## config.mk

```make
export PLATFORM = ihp-sg13g2
export DESIGN_NAME = plot_scheduler
export DESIGN_NICKNAME = d
export VERILOG_FILES = /design/src/rtl/plot_scheduler.sv
export SDC_FILE = /design/constraint.sdc
export NUM_CORES = 1
export LEC_CHECK = 0
export ABC_AREA = 1
export BUFFER_PORTS_ARGS = -buffer_cell sg13g2_buf_2
export CORE_UTILIZATION = 35
export CTS_CLUSTER_SIZE = 7
export DETAILED_ROUTE_END_ITERATION = 6
export GPL_TIMING_DRIVEN = 0
export PLACE_DENSITY_LB_ADDON = 0.1
export SYNTH_ARGS = -nofsm -noshare
export SYNTH_HDL_FRONTEND = slang
export SYNTH_SLANG_ARGS = --single-unit
```

## constraint.sdc

```tcl
create_clock -name clk_50 -period 2 [get_ports clk_50]
set_input_delay 0.2 -clock clk_50 [delete_from_list [all_inputs] [get_ports clk_50]]
set_output_delay 0.2 -clock clk_50 [all_outputs]
set_load 0.02 [all_outputs]
```

## src/rtl/plot_scheduler.sv

```systemverilog
// Round-robin arbiter and rectangle rasteriser for the shared VGA pixel-plot port.
// Four requesters each submit a rectangle; one granted job is written out one pixel per clock.
module plot_scheduler #(
  parameter int X_MAX = 320,
  parameter int Y_MAX = 240
) (
  input  logic        clk_50,
  input  logic        rst,
  input  logic [3:0]  req,
  input  logic [39:0] req_x,
  input  logic [39:0] req_y,
  input  logic [23:0] req_w,
  input  logic [23:0] req_h,
  input  logic [11:0] req_color,
  output logic [3:0]  grant,
  output logic [3:0]  ack,
  output logic        busy,
  output logic [9:0]  plot_x,
  output logic [9:0]  plot_y,
  output logic [2:0]  plot_color,
  output logic        plot_en
);

  typedef enum logic [1:0] {IDLE, LOAD, DRAW, DONE} state_t;

  localparam logic [10:0] X_LIM = 11'(X_MAX);
  localparam logic [10:0] Y_LIM = 11'(Y_MAX);

  state_t      state, state_n;
  logic [1:0]  rr_ptr, rr_n, sel, sel_n, pick;
  logic [9:0]  x0, x0_n, y0, y0_n;
  logic [5:0]  w, w_n, h, h_n, col, col_n, row, row_n, nc, nr;
  logic [2:0]  color, color_n;
  logic [3:0]  grant_n, ack_n;
  logic        busy_n, pen_n, last_col, last, in_bounds;
  logic [9:0]  px_n, py_n;
  logic [2:0]  pc_n;
  logic [10:0] sx, sy;

  // First requester at or above rr_ptr, wrapping modulo 4
  always_comb begin
    logic       found;
    logic [1:0] idx;
    pick  = rr_ptr;
    found = 1'b0;
    idx   = '0;
    for (int k = 0; k < 4; k++) begin
      idx = rr_ptr + 2'(k);
      if (!found && req[idx]) begin
        pick  = idx;
        found = 1'b1;
      end
    end
  end

  // Next pixel to present; LOAD presents (0,0), DRAW advances in raster order
  assign last_col  = (col == w - 6'd1);
  assign last      = last_col && (row == h - 6'd1);
  assign nc        = (state == DRAW && !last_col) ? col + 6'd1 : 6'd0;
  assign nr        = (state != DRAW) ? 6'd0 : (last_col ? row + 6'd1 : row);
  assign sx        = {1'b0, x0} + {5'b0, nc};
  assign sy        = {1'b0, y0} + {5'b0, nr};
  assign in_bounds = (sx < X_LIM) && (sy < Y_LIM);

  always_comb begin
    state_n = state;
    rr_n    = rr_ptr;
    sel_n   = sel;
    x0_n    = x0;
    y0_n    = y0;
    w_n     = w;
    h_n     = h;
    color_n = color;
    col_n   = col;
    row_n   = row;
    grant_n = '0;
    ack_n   = '0;
    busy_n  = busy;
    px_n    = plot_x;
    py_n    = plot_y;
    pc_n    = plot_color;
    pen_n   = 1'b0;
    case (state)
      IDLE: if (|req) begin
        state_n = LOAD;
        sel_n   = pick;
        x0_n    = req_x[10*pick +: 10];
        y0_n    = req_y[10*pick +: 10];
        w_n     = req_w[6*pick +: 6];
        h_n     = req_h[6*pick +: 6];
        color_n = req_color[3*pick +: 3];
        grant_n = 4'b0001 << pick;
        busy_n  = 1'b1;
      end
      LOAD: begin
        col_n = '0;
        row_n = '0;
        if (w == 6'd0 || h == 6'd0) begin
          state_n = DONE;
          ack_n   = 4'b0001 << sel;
        end else begin
          state_n = DRAW;
          px_n    = sx[9:0];
          py_n    = sy[9:0];
          pc_n    = color;
          pen_n   = in_bounds;
        end
      end
      DRAW: if (last) begin
        state_n = DONE;
        ack_n   = 4'b0001 << sel;
      end else begin
        col_n = nc;
        row_n = nr;
        px_n  = sx[9:0];
        py_n  = sy[9:0];
        pen_n = in_bounds;
      end
      DONE: begin
        state_n = IDLE;
        rr_n    = sel + 2'd1;
        busy_n  = 1'b0;
      end
      default: state_n = IDLE;
    endcase
  end

  always_ff @(posedge clk_50 or negedge rst) begin
    if (!rst) begin
      state      <= IDLE;
      rr_ptr     <= '0;
      sel        <= '0;
      x0         <= '0;
      y0         <= '0;
      w          <= '0;
      h          <= '0;
      color      <= '0;
      col        <= '0;
      row        <= '0;
      grant      <= '0;
      ack        <= '0;
      busy       <= 1'b0;
      plot_x     <= '0;
      plot_y     <= '0;
      plot_color <= '0;
      plot_en    <= 1'b0;
    end else begin
      state      <= state_n;
      rr_ptr     <= rr_n;
      sel        <= sel_n;
      x0         <= x0_n;
      y0         <= y0_n;
      w          <= w_n;
      h          <= h_n;
      color      <= color_n;
      col        <= col_n;
      row        <= row_n;
      grant      <= grant_n;
      ack        <= ack_n;
      busy       <= busy_n;
      plot_x     <= px_n;
      plot_y     <= py_n;
      plot_color <= pc_n;
      plot_en    <= pen_n;
    end
  end

endmodule

```

### After elaboration in Yosys (flattened, before gate mapping)

Cells that the tools add are included.

| operators by class | value |
|---|---|
| $add $sub $neg | 10 |
| multipliers | 3 |
| order comparisons | 6 |
| equal/unequal tests | 10 |
| shifts and indexed selects | 7 |
| multiplexer cells | 41 |
| bitwise gates (word level) | 1 |
| reductions and logical operators | 23 |

Operators with widths:

| cell | count |
|---|---|
| $shiftx A40 B7 Y10 | 2 |
| $shiftx A24 B6 Y6 | 2 |
| $mux W10 | 4 |
| $pmux W10 S2 | 2 |
| $mux W6 | 5 |
| $pmux W6 S2 | 2 |
| $add A10 B6 Y11 | 2 |
| $mux W4 | 4 |
| $add A6 B1 Y6 const B | 2 |
| $eq A6 B6 Y1 | 2 |
| $logic_not A6 Y1 | 2 |
| $lt A2 B3 Y1 const B | 4 |
| $shiftx A12 B5 Y3 | 1 |
| $sub A6 B1 Y6 const B | 2 |
| $lt A11 B8 Y1 const B | 1 |
| $lt A11 B9 Y1 const B | 1 |
| $mux W1 | 11 |
| $mux W2 | 5 |
| $ne A2 B2 Y1 const B | 5 |
| $reduce_and A2 Y1 | 5 |
| $bmux W1 S2 | 4 |
| $mul A2 B2 Y4 const A | 2 |
| $pmux W2 S4 | 1 |
| $pmux W4 S2 | 1 |
| other kinds (15) | 29 |

| storage, ports and cells | value |
|---|---|
| bits in registers | 86 |
| input bits | 146 |
| output and inout bits | 33 |
| word-level logic and storage cells | 118 |

### Depth between registers and ports, before layout

Gate-level depths: netlist (run 1).

| depth | value |
|---|---|
| word-level depth | 15 |
| depth in mapped cells | 25 |
| mapped depth without buffers | 25 |

### Worst setup path after synthesis (run 1)

OpenSTA, ideal clock, no wires.

| path | value |
|---|---|
| path kind | register to register |
| from | register w[1] |
| to | register plot_en |
| library setup time | 121 ps |
| arrival time | 1817 ps |
| data required time | 1879 ps |
| slack | 62 ps |
| stages on the path, launching flop included | 20 |
| path buffers | 0 |
| clock period less this slack | 1938 ps |
| cells stage by stage | dfrbpq_1 -> nor2_2 -> nand3_1 -> nor2_2 -> nand2_2 -> nand2_2 -> nand2_2 -> nand2_2 -> nor2b_2 -> nand4_1 -> inv_2 -> nand3_1 -> nand2b_2 -> nand3_1 -> nand2b_2 -> nand2_1 -> xnor2_1 -> nor2_1 -> a21oi_1 -> nor2b_2 |

| between the ends | value |
|---|---|
| longest elaborated chain between the ends | 10 |
| elaborated cells on any way between the ends | 18 |
| classes of those cells | add/sub: 3; order compare: 2; eq/ne: 1; mux: 6; reduce/logical: 6 |

RTL lines:

| what | RTL line | RTL |
|---|---|---|
| from (decl) | 32 | `logic [5:0] w, w_n, h, h_n, col, col_n, row, row_n, nc, nr;` |
| from (signal assigned) | 153 | `w <= w_n;` |
| $sub A6 B1 Y6 | 57 | `assign last_col = (col == w - 6'd1);` |
| $eq A6 B6 Y1 | 57 |  |
| $logic_not A1 Y1 | 59 | `assign nc = (state == DRAW && !last_col) ? col + 6'd1 : 6'd0;` |
| $logic_and A1 B1 Y1 | 59 |  |
| $mux W6 | 59 |  |
| $add A10 B6 Y11 | 61 | `assign sx = {1'b0, x0} + {5'b0, nc};` |
| $lt A11 B9 Y1 | 63 | `assign in_bounds = (sx < X_LIM) && (sy < Y_LIM);` |
| $logic_and A1 B1 Y1 | 63 |  |
| $mux W1, on equally long branches | 109, 98 |  |
| $pmux W1 S2 * | 83 | `case (state)` |
| named net pen_n | 35 | `logic busy_n, pen_n, last_col, last, in_bounds;` |
| to (signal assigned) | 164 | `plot_en <= pen_n;` |
| to (decl) | 21 | `output logic plot_en` |

The timed path passes the listed nets; every way through them passes the cells marked *.
A chain may end at the register's enable or synchronous reset.

### Worst setup path in the final report (run 1)

| path | value |
|---|---|
| from | register w[1] |
| to | register plot_x[1] |

| between the ends | value |
|---|---|
| longest elaborated chain between the ends | 8 |
| elaborated cells on any way between the ends | 15 |
| classes of those cells | add/sub: 2; eq/ne: 3; mux: 4; reduce/logical: 6 |

RTL lines:

| what | RTL line | RTL |
|---|---|---|
| $sub A6 B1 Y6 | 57 |  |
| $eq A6 B6 Y1 | 57 |  |
| $logic_not A1 Y1 | 59 |  |
| $logic_and A1 B1 Y1 | 59 |  |
| $mux W6 | 59 |  |
| $add A10 B6 Y11 | 61 |  |
| $mux W10, on equally long branches | 109, 98 |  |
| $pmux W10 S2 | 83 |  |
| to (signal assigned) | 161 | `plot_x <= px_n;` |
| to (decl) | 18 | `output logic [9:0] plot_x,` |

Parallel ways exist; a longest one is shown, timed or not. The select of a mux whose other input is x is not followed.

==> results of run 1 <==
[routing by layer]
| layer | share of wire | vias up | routed length [microns] | GRT usage |
|---|---|---|---|---|
| Metal5 | 0.00064 | - | 19 | 0 |
| Metal4 | 0.024 | 3 | 724 | 0 |
| Metal3 | 0.46 | 127 | 13800 | 0.169 |
| Metal2 | 0.51 | 2641 | 15200 | 0.238 |
| Metal1 | - | 2930 | - | - |
[logic make-up after synthesis]
group	share of synthesized area
flops	0.454
simple gates	0.220
mux	0.0117
buf+inv	0.0671
compound gates	0.189
xor+xnor	0.0579
[layout make-up]
type,count,area share
timing repair buffer,319,0.237
multi-input combinational,447,0.334
clock inverter,10,0.00394
inverter,72,0.0314
sequential,86,0.305
buffer,25,0.0341
clock buffer,17,0.0542
[timing repair]
item | 4_1_cts | 5_1_grt
setup buffers | 76 | 36
setup endpoints to repair | 57 | 57
gates resized for setup | 89 | 92
pin swaps | 40 | 53
hold buffers | 0 | 0
[sequential cells by signal (all words and copies together) (netlist names)]
signal      count
plot_x         10
plot_y         10
x0             10
y0             10
col             6
h               6
row             6
w               6
ack             4
grant           4
color           3
plot_color      3
rr_ptr          2
sel             2
state           2
busy            1
plot_en         1
[layout by cell type (no fill, tap or decap), types with 7 or more instances in the layout]
cell type,instances
a22oi_1,46
buf_2,196
buf_16,29
buf_8,23
nand2_2,29
buf_1,107
nor2b_2,7
a221oi_1,25
nor3_1,7
nand2b_1,10
nor2b_1,29
nor2_2,15
inv_1,71
inv_2,7
xnor2_1,31
nand3_1,26
a21oi_2,10
nand2_1,56
a21oi_1,50
nor2_1,37
and3_1,7
o21ai_1,31
dfrbpq_1,82
[final timing paths]
check / from / to / slack [ns] / depth (start not counted)
worst max-delay path: w[1] / plot_x[1] / -0.21 / 26
worst min-delay path: req_y[18] / y0[8] / 0.12 / 3
worst max register to register: w[1] / plot_x[1] / -0.21 / 26
worst min register to register: plot_color[1] / plot_color[1] / 0.30 / 2
max in group asynchronous: rst / plot_y[5] / 1.07 / 4
min in group asynchronous: rst / row[3] / 0.31 / 2
[through the flow]
step	utilization	area [sq um]	setup WS, ns	setup TNS, ns
3_3_place_gp	0.423	10900	-0.326	-11.81
4_1_cts	0.500	12900	-0.102	-0.538
6_report	0.536	13800	-0.212	-1.14
2_1_floorplan	-	9270	0.0623	0
3_5_place_dp	0.434	11200	-0.669	-24.52
5_1_grt	0.536	13800	-0.356	-5.05
[worst register-to-register path: stages (launching register included)]
cell	delay (ns)
dfrbpq_2	0.19
nor2_2	0.09
nand3_1	0.09
buf_4	0.11
nand2_2	0.03
nand2_2	0.07
xnor2_1	0.11
nor2_2	0.11
nand2_2	0.09
nand2_2	0.06
nor2b_2	0.05
nor2_2	0.07
buf_1	0.08
buf_1	0.06
buf_1	0.07
buf_1	0.07
buf_1	0.07
buf_1	0.07
buf_1	0.06
buf_1	0.06
buf_1	0.07
buf_1	0.08
buf_1	0.06
buf_1	0.06
nand2b_1	0.07
xnor2_1	0.09
a21oi_1	0.06
==> impl_metrics.toml, run 1 <==
[critical_path]
arrival_ns = 2.39
slowest_stage = "dfrbpq_2"
startpoint_type = "flop"
crit_top_cell = "buf_1"
max_stage_delay_ns = 0.19
cp.buffers_inverters = 13
cp.required_ns = 2.18
cp_max_fo = 4
end_kind = "flop"
crit_type = "reg2reg"
critPathTopFamily = "buffers and inverters"

[drt]
routed_wirelength_microns = 29700
via_count = 5701
ant_nets = 0
drtIter0Drc = 303
wl_per_cell_microns = 30.4
drc = 0
avgViaCountPerCell = 5.84
firstDrtPassIters = 4

[final_layout]
nets = 1114
drive_gt1_frac = 0.344
syn_to_final_growth_pct = 49.0
multi_input_area_sq_um = 4610
seq_area_sq_um = 4220
diodes = 0
n_fill_cell = 1517
final_cells = 976

[global_routing]
grt_pass1_vias = 5959
grt_max_degree = 17
antenna_found_initial = 0
grt_pass1_wl_microns = 42900
grt_use_total = 0.100
grt_overflow = 0

[synthesis]
synth_fp_nets = 780
synth_cell_types = 27
yosysMostFrequentCell = "dfrbpq_1"
synth_seq_cells = 86
syn_inst = 634
syn_area_sq_um = 9270
synth_area_leader_cell = "dfrbpq_1"
ys.flop_type = "dfrbpq_1"
ys_seq_area_frac = 0.454
synth_top_area_share = 0.454
yosys-top-cells-area = "dfrbpq_1, a21oi_1, nand2_1"
synth_commonest_cells = "dfrbpq_1, nand2_1, inv_1"
yosysWarningCount = 1
avgSynthCellArea_sq_um = 14.6

[die]
start_util = 0.360
die_y_microns = 198
core_sq_um = 25800
tap_cells = 0
die_area_sq_um = 39100
io_pins = 179
die_w_microns = 198
rows = 42

[timing]
rsz0062_at_grt = "yes"
drv_fanout = 1
holdWs_ns = 0.120
fmax_mhz = 452
slew_headroom = 0.791
clock_skew_ns = 0.00298
finalWorstSetupSlack_ns = -0.212
setup_viol = 12
worst_pin_slew_ns = 0.523
final.period_utilization = 1.11
slew_viol_final = 0
period_minus_slack_ns = 2.21
hold_viol = 0

[clock_tree]
clkLatencyLatePin_ns = 0.30
cts_tree = "built"
cts-root-buf = "buf_8"
numCtsBuffers = 17
cts.sinks = 86
htree_levels = 4
clk_pin_slew_worst_paths_ns = 0.03
clockBufferDepth = 2

[job]
cap_violations = 0

[place]
dpl.hpwl_microns = 23500
gp_congestion = 0.603
portBuffers = 178
dpl.cell_count = 852

[outcome]
failed_checks = "fanout limit, setup timing"
status = "complete, but fails checks"

[worst_hold_path]
hold_path.class = "in2reg"
Power of run 1 is left out: the tool's default activity adds up to more than one toggle a clock period on the data nets, which glitch-free logic cannot reach.
==> inputs of run 2 (changes only) <==
CORE_ASPECT_RATIO = 0.75   (was not set)
GPL_ROUTABILITY_DRIVEN = 0   (was not set)
==> run 2 against run 1 <==
Compared with the run above: critical endpoint is now plot_en; sequential cell count is the same; first-iteration DRC count increased by 3.6%; non-clock buffer count rose by 2; critical path type unchanged; worst setup slack worse by 0.0010 ns; the flow still finishes with violations (fanout limit, setup timing); register-to-register slack barely moved; clock skew grew 0.0011 ns; hold slack lost 0.013 ns.
==> impl_metrics.toml, run 2 (synthesized netlist as in run 1, its figures left out) <==
[critical_path]
r2r_slack_ns = -0.21
crit_type = "reg2reg"
arrival_ns = 2.39
max_stage_delay_ns = 0.19
end_kind = "flop"
cp.required_ns = 2.18
crit_top_cell = "nand2_2"
cp.buffers_inverters = 5
slowest_stage = "dfrbpq_2"
cp_max_fo = 6
crit_chain = "nor2_2, nand3_1, buf_4, nor2_2, nand2_2, nand2_2, nand2_2, nand2_2, nor2b_2, nand4_1, buf_2, inv_2, nand3_1, buf_1, nand2b_2, nand3_1, buf_4, nand2b_2, nand2_2, nand2_1, nand2_1, nand2_2, a21oi_1, nor2b_2"
critPathTopFamily = "simple AND/OR/NAND/NOR gates"
startpoint_type = "flop"

[final_layout]
diodes = 0
n_fill_cell = 1463
multi_input_area_sq_um = 4730
final_common_cell = "buf_2"
syn_to_final_growth_pct = 51.4
nets = 1116
layout_common_cells = "buf_2, buf_1, dfrbpq_1"
seq_area_sq_um = 4220
drive_gt1_frac = 0.372

[global_routing]
grt_use_total = 0.102
grt_util_metal2 = 0.232
grt_max_degree = 17
grt_overflow = 0
grt_pass1_wl_microns = 44200
antenna_found_initial = 0
metal4_usage = 0.00476
top_usage_layer = "Metal2"
grt_pass1_vias = 6010
metal3_usage = 0.177

[clock_tree]
cts_tree = "built"
cts.sinks = 86
clockBufferDepth = 2
cts-root-buf = "buf_8"
clkLatencyLatePin_ns = 0.30
htree_levels = 4
postCtsHoldBufs = 0
clk_pin_slew_worst_paths_ns = 0.03
numCtsBuffers = 17

[outcome]
failed_checks = "fanout limit, setup timing"
status = "complete, but fails checks"

[drt]
drtIter0Drc = 314
firstDrtPassIters = 4
routed_wirelength_microns = 30700
via_count = 5763
wl_metal2_microns = 15200
wl_per_cell_microns = 31.4
metal4_length_microns = 1320
avgViaCountPerCell = 5.89
drc = 0
ant_nets = 0
wl_metal3_microns = 14100

[timing]
slew_viol_final = 0
drv_fanout = 1
worst_pin_slew_ns = 0.484
slew_headroom = 0.807
setup_viol = 21
hold_viol = 0
clock_skew_ns = 0.00407
fmax_mhz = 452
final.period_utilization = 1.11
finalWorstSetupSlack_ns = -0.213
period_minus_slack_ns = 2.21
rsz0062_at_grt = "yes"

[die]
start_util = 0.364
die_w_microns = 223
die_y_microns = 176
die_area_sq_um = 39200
tap_cells = 0
core_sq_um = 25500
io_pins = 179
rows = 36

[job]
cap_violations = 0

[place]
dp_slack_ns = -0.566
dpl.hpwl_microns = 23900
portBuffers = 178

[worst_hold_path]
hold_path.class = "in2reg"
[run 2: cell types whose count changed in the layout (fill, tap and decap cells not counted), moves of 2 or more]
cell | previous run | this run
nor2b_2 | 7 | 19
nor2_2 | 15 | 20
nor2b_1 | 29 | 17
a21oi_1 | 50 | 40
a21oi_2 | 10 | 20
nor2_1 | 37 | 32
buf_8 | 23 | 27
buf_1 | 107 | 105
[run 2: final timing paths]
path                            depth (start not counted)         to  startpoint
worst max-delay path                                   24    plot_en        w[1]
worst min-delay path                                    3      x0[5]    req_x[5]
worst max register to register                         24    plot_en        w[1]
worst min register to register                          1     ack[1]      sel[1]
max in group asynchronous                               5  rr_ptr[1]         rst
min in group asynchronous                               2      y0[3]         rst
[run 2: worst min-delay path, stage by stage]
cell and delay [ns]:
buf_2 0.06, a21oi_2 0.06, a22oi_1 0.04
[run 2: per-layer routing]
metal	share of wire	vias up
Metal5	0.0010	-
Metal4	0.043	2
Metal3	0.46	169
Metal2	0.50	2663
Metal1	-	2929
[run 2: cell type report]
type                            instances  share of cell area
Clock buffer                           17              0.0534
Multi-Input combinational cell        447               0.337
Timing Repair Buffer                  322               0.244
Sequential cell                        86               0.300
Clock inverter                         10             0.00388
Inverter                               72              0.0308
Buffer                                 24              0.0306
[run 2: repair_timing]
item | CTS | global route
resized for setup | 70 | 140
pin swaps | 32 | 69
endpoints found under the setup margin | 57 | 66
setup buffers | 62 | 53
gates cloned | 0 | 0
[run 2: through the flow]
stage          hold WS, ns  area [sq um]  std cells  utilization  TNS [ns]
6_report             0.107         14000        978        0.551     -1.65
5_1_grt             0.0904         14000        978        0.551     -9.57
4_1_cts             0.0944         12700        938        0.499    -0.855
3_5_place_dp         0.286         11200        853        0.439    -23.91
3_3_place_gp         0.281         10900        812        0.427    -12.33
2_1_floorplan        0.271          9270        634            -         0
Power of run 2 is left out for the same reason.
==> inputs of run 3 (changes only) <==
CAP_MARGIN = 10   (was not set)
PLACE_DENSITY_LB_ADDON = not set   (was 0.1)
SLEW_MARGIN = 15   (was not set)
==> run 3 against run 2 <==
Compared with the run above: critical path depth down 5; count of clock-buffer cells in the layout unchanged; clock skew about the same; cell count down 4.5%; the run still ends with fanout limit, setup timing unresolved; sequential cell count unchanged; design area down 5.4%; die area unchanged; first-iteration DRC count up 0.96%; utilization down 3.0 points.
==> impl_metrics.toml, run 3 (synthesized netlist as in run 1, its figures left out) <==
[timing]
slew_viol_final = 0
hold_viol = 0
final.period_utilization = 1.15
drv_fanout = 1
period_minus_slack_ns = 2.30
worst_pin_slew_ns = 0.466
slew_headroom = 0.814
holdWs_ns = 0.126
clock_skew_ns = 0.00414
finalWorstSetupSlack_ns = -0.299
rsz0062_at_grt = "yes"
fmax_mhz = 435
setup_viol = 10
setup_tns_ns = -1.88

[drt]
ant_nets = 0
wl_per_cell_microns = 30.8
firstDrtPassIters = 4
drtIter0Drc = 317
via_count = 5448
drc = 0
wl_metal3_microns = 14000
wl_metal2_microns = 13900
routed_wirelength_microns = 28700
metal4_length_microns = 810
avgViaCountPerCell = 5.83

[final_layout]
nets = 1072
final_common_cell = "buf_2"
drive_gt1_frac = 0.343
fin_area_sq_um = 13300
syn_to_final_growth_pct = 43.3
final_cells = 934
diodes = 0
layout_common_cells = "buf_2, dfrbpq_1, buf_1"
n_fill_cell = 1500
seq_area_sq_um = 4220
multi_input_area_sq_um = 4610

[place]
dpl.cell_count = 852
portBuffers = 178
placed_area_sq_um = 11200
dpl.hpwl_microns = 22900

[die]
start_util = 0.364
tap_cells = 0
rows = 36
core_sq_um = 25500
die_y_microns = 176
die_w_microns = 223
io_pins = 179
die_area_sq_um = 39200

[global_routing]
grt_max_degree = 17
antenna_found_initial = 0
grt_pass1_vias = 5697
grt_overflow = 0
grt_use_total = 0.0946
grt_pass1_wl_microns = 41200

[critical_path]
startpoint_type = "flop"
r2r_slack_ns = -0.30
end_kind = "flop"
cp_max_fo = 4
worstReg2RegStart = "w[4]"
reg2reg_depth = 19
crit_chain = "inv_1, nand4_1, nand2_1, nand3_1, nand2_2, nor2b_2, nand4_1, inv_2, nand3_1, buf_1, nand2b_2, nand3_1, buf_4, buf_1, a21oi_2, nand4_1, nand2_2, nand3_1, nor2b_2"
crit_type = "reg2reg"
crit_top_cell = "nand3_1"
critPathTopFamily = "simple AND/OR/NAND/NOR gates"
cp.required_ns = 2.17
arrival_ns = 2.47
cp.buffers_inverters = 5
max_stage_delay_ns = 0.21
slowest_stage = "nand4_1"
reg2reg_to = "plot_en"

[clock_tree]
clkLatencyLatePin_ns = 0.29
clk_pin_slew_worst_paths_ns = 0.03
cts-root-buf = "buf_8"
postCtsHoldBufs = 0
clockBufferDepth = 2
cts.sinks = 86
cts_tree = "built"
htree_levels = 4
numCtsBuffers = 17

[worst_hold_path]
hold_depth = 3
hold_path.class = "in2reg"
hold_end = "y0[8]"
min_from = "req_y[18]"

[job]
cap_violations = 0

[outcome]
status = "complete, but fails checks"
failed_checks = "fanout limit, setup timing"
==> run 3: worst max path at each step <==
stage | start | end | slack, ns | cells after the start
2_1_floorplan | w[1] | plot_en | 0.06 | 19
3_3_place_gp | rr_ptr[0] | w[1] | -0.36 | 12
3_5_place_dp | rr_ptr[0] | w[4] | -0.48 | 16
4_1_cts | w[0] | plot_en | -0.17 | 22
5_1_grt | w[4] | plot_en | -0.44 | 20
6_report | w[4] | plot_en | -0.30 | 19
==> run 3: area by class of cell <==
class / count / share of cell area
timing repair buffer: 279 / 0.214
clock inverter: 10 / 0.00410
sequential: 86 / 0.318
clock buffer: 17 / 0.0564
buffer: 23 / 0.0288
inverter: 72 / 0.0325
multi-input combinational: 447 / 0.347
==> run 3: repair_timing <==
item	CTS	global route
pin swaps	19	56
gates resized for setup	54	103
setup buffers	31	32
setup endpoints to repair	57	64
==> run 3: worst register-to-register path, stage by stage, from the launching register on <==
cell	delay [ns]
dfrbpq_1	0.19
inv_1	0.06
nand4_1	0.21
nand2_1	0.10
nand3_1	0.11
nand2_2	0.07
nor2b_2	0.14
nand4_1	0.19
inv_2	0.07
nand3_1	0.12
buf_1	0.11
nand2b_2	0.03
nand3_1	0.09
buf_4	0.12
buf_1	0.07
a21oi_2	0.09
nand4_1	0.15
nand2_2	0.07
nand3_1	0.10
nor2b_2	0.07
==> run 3: per-stage QoR <==
stage,utilization,setup WS (ns)
6_report,0.522,-0.299
3_3_place_gp,0.427,-0.356
3_5_place_dp,0.439,-0.484
5_1_grt,0.522,-0.443
2_1_floorplan,-,0.0623
4_1_cts,0.485,-0.173
==> run 3: per-layer routing <==
layer,vias up,track usage,part of all wire
Metal1,2829,-,-
Metal2,2491,0.204,0.48
Metal3,128,0.175,0.49
Metal4,0,0.00111,0.028
Metal5,-,0,0
Power of run 3 is left out for the same reason.
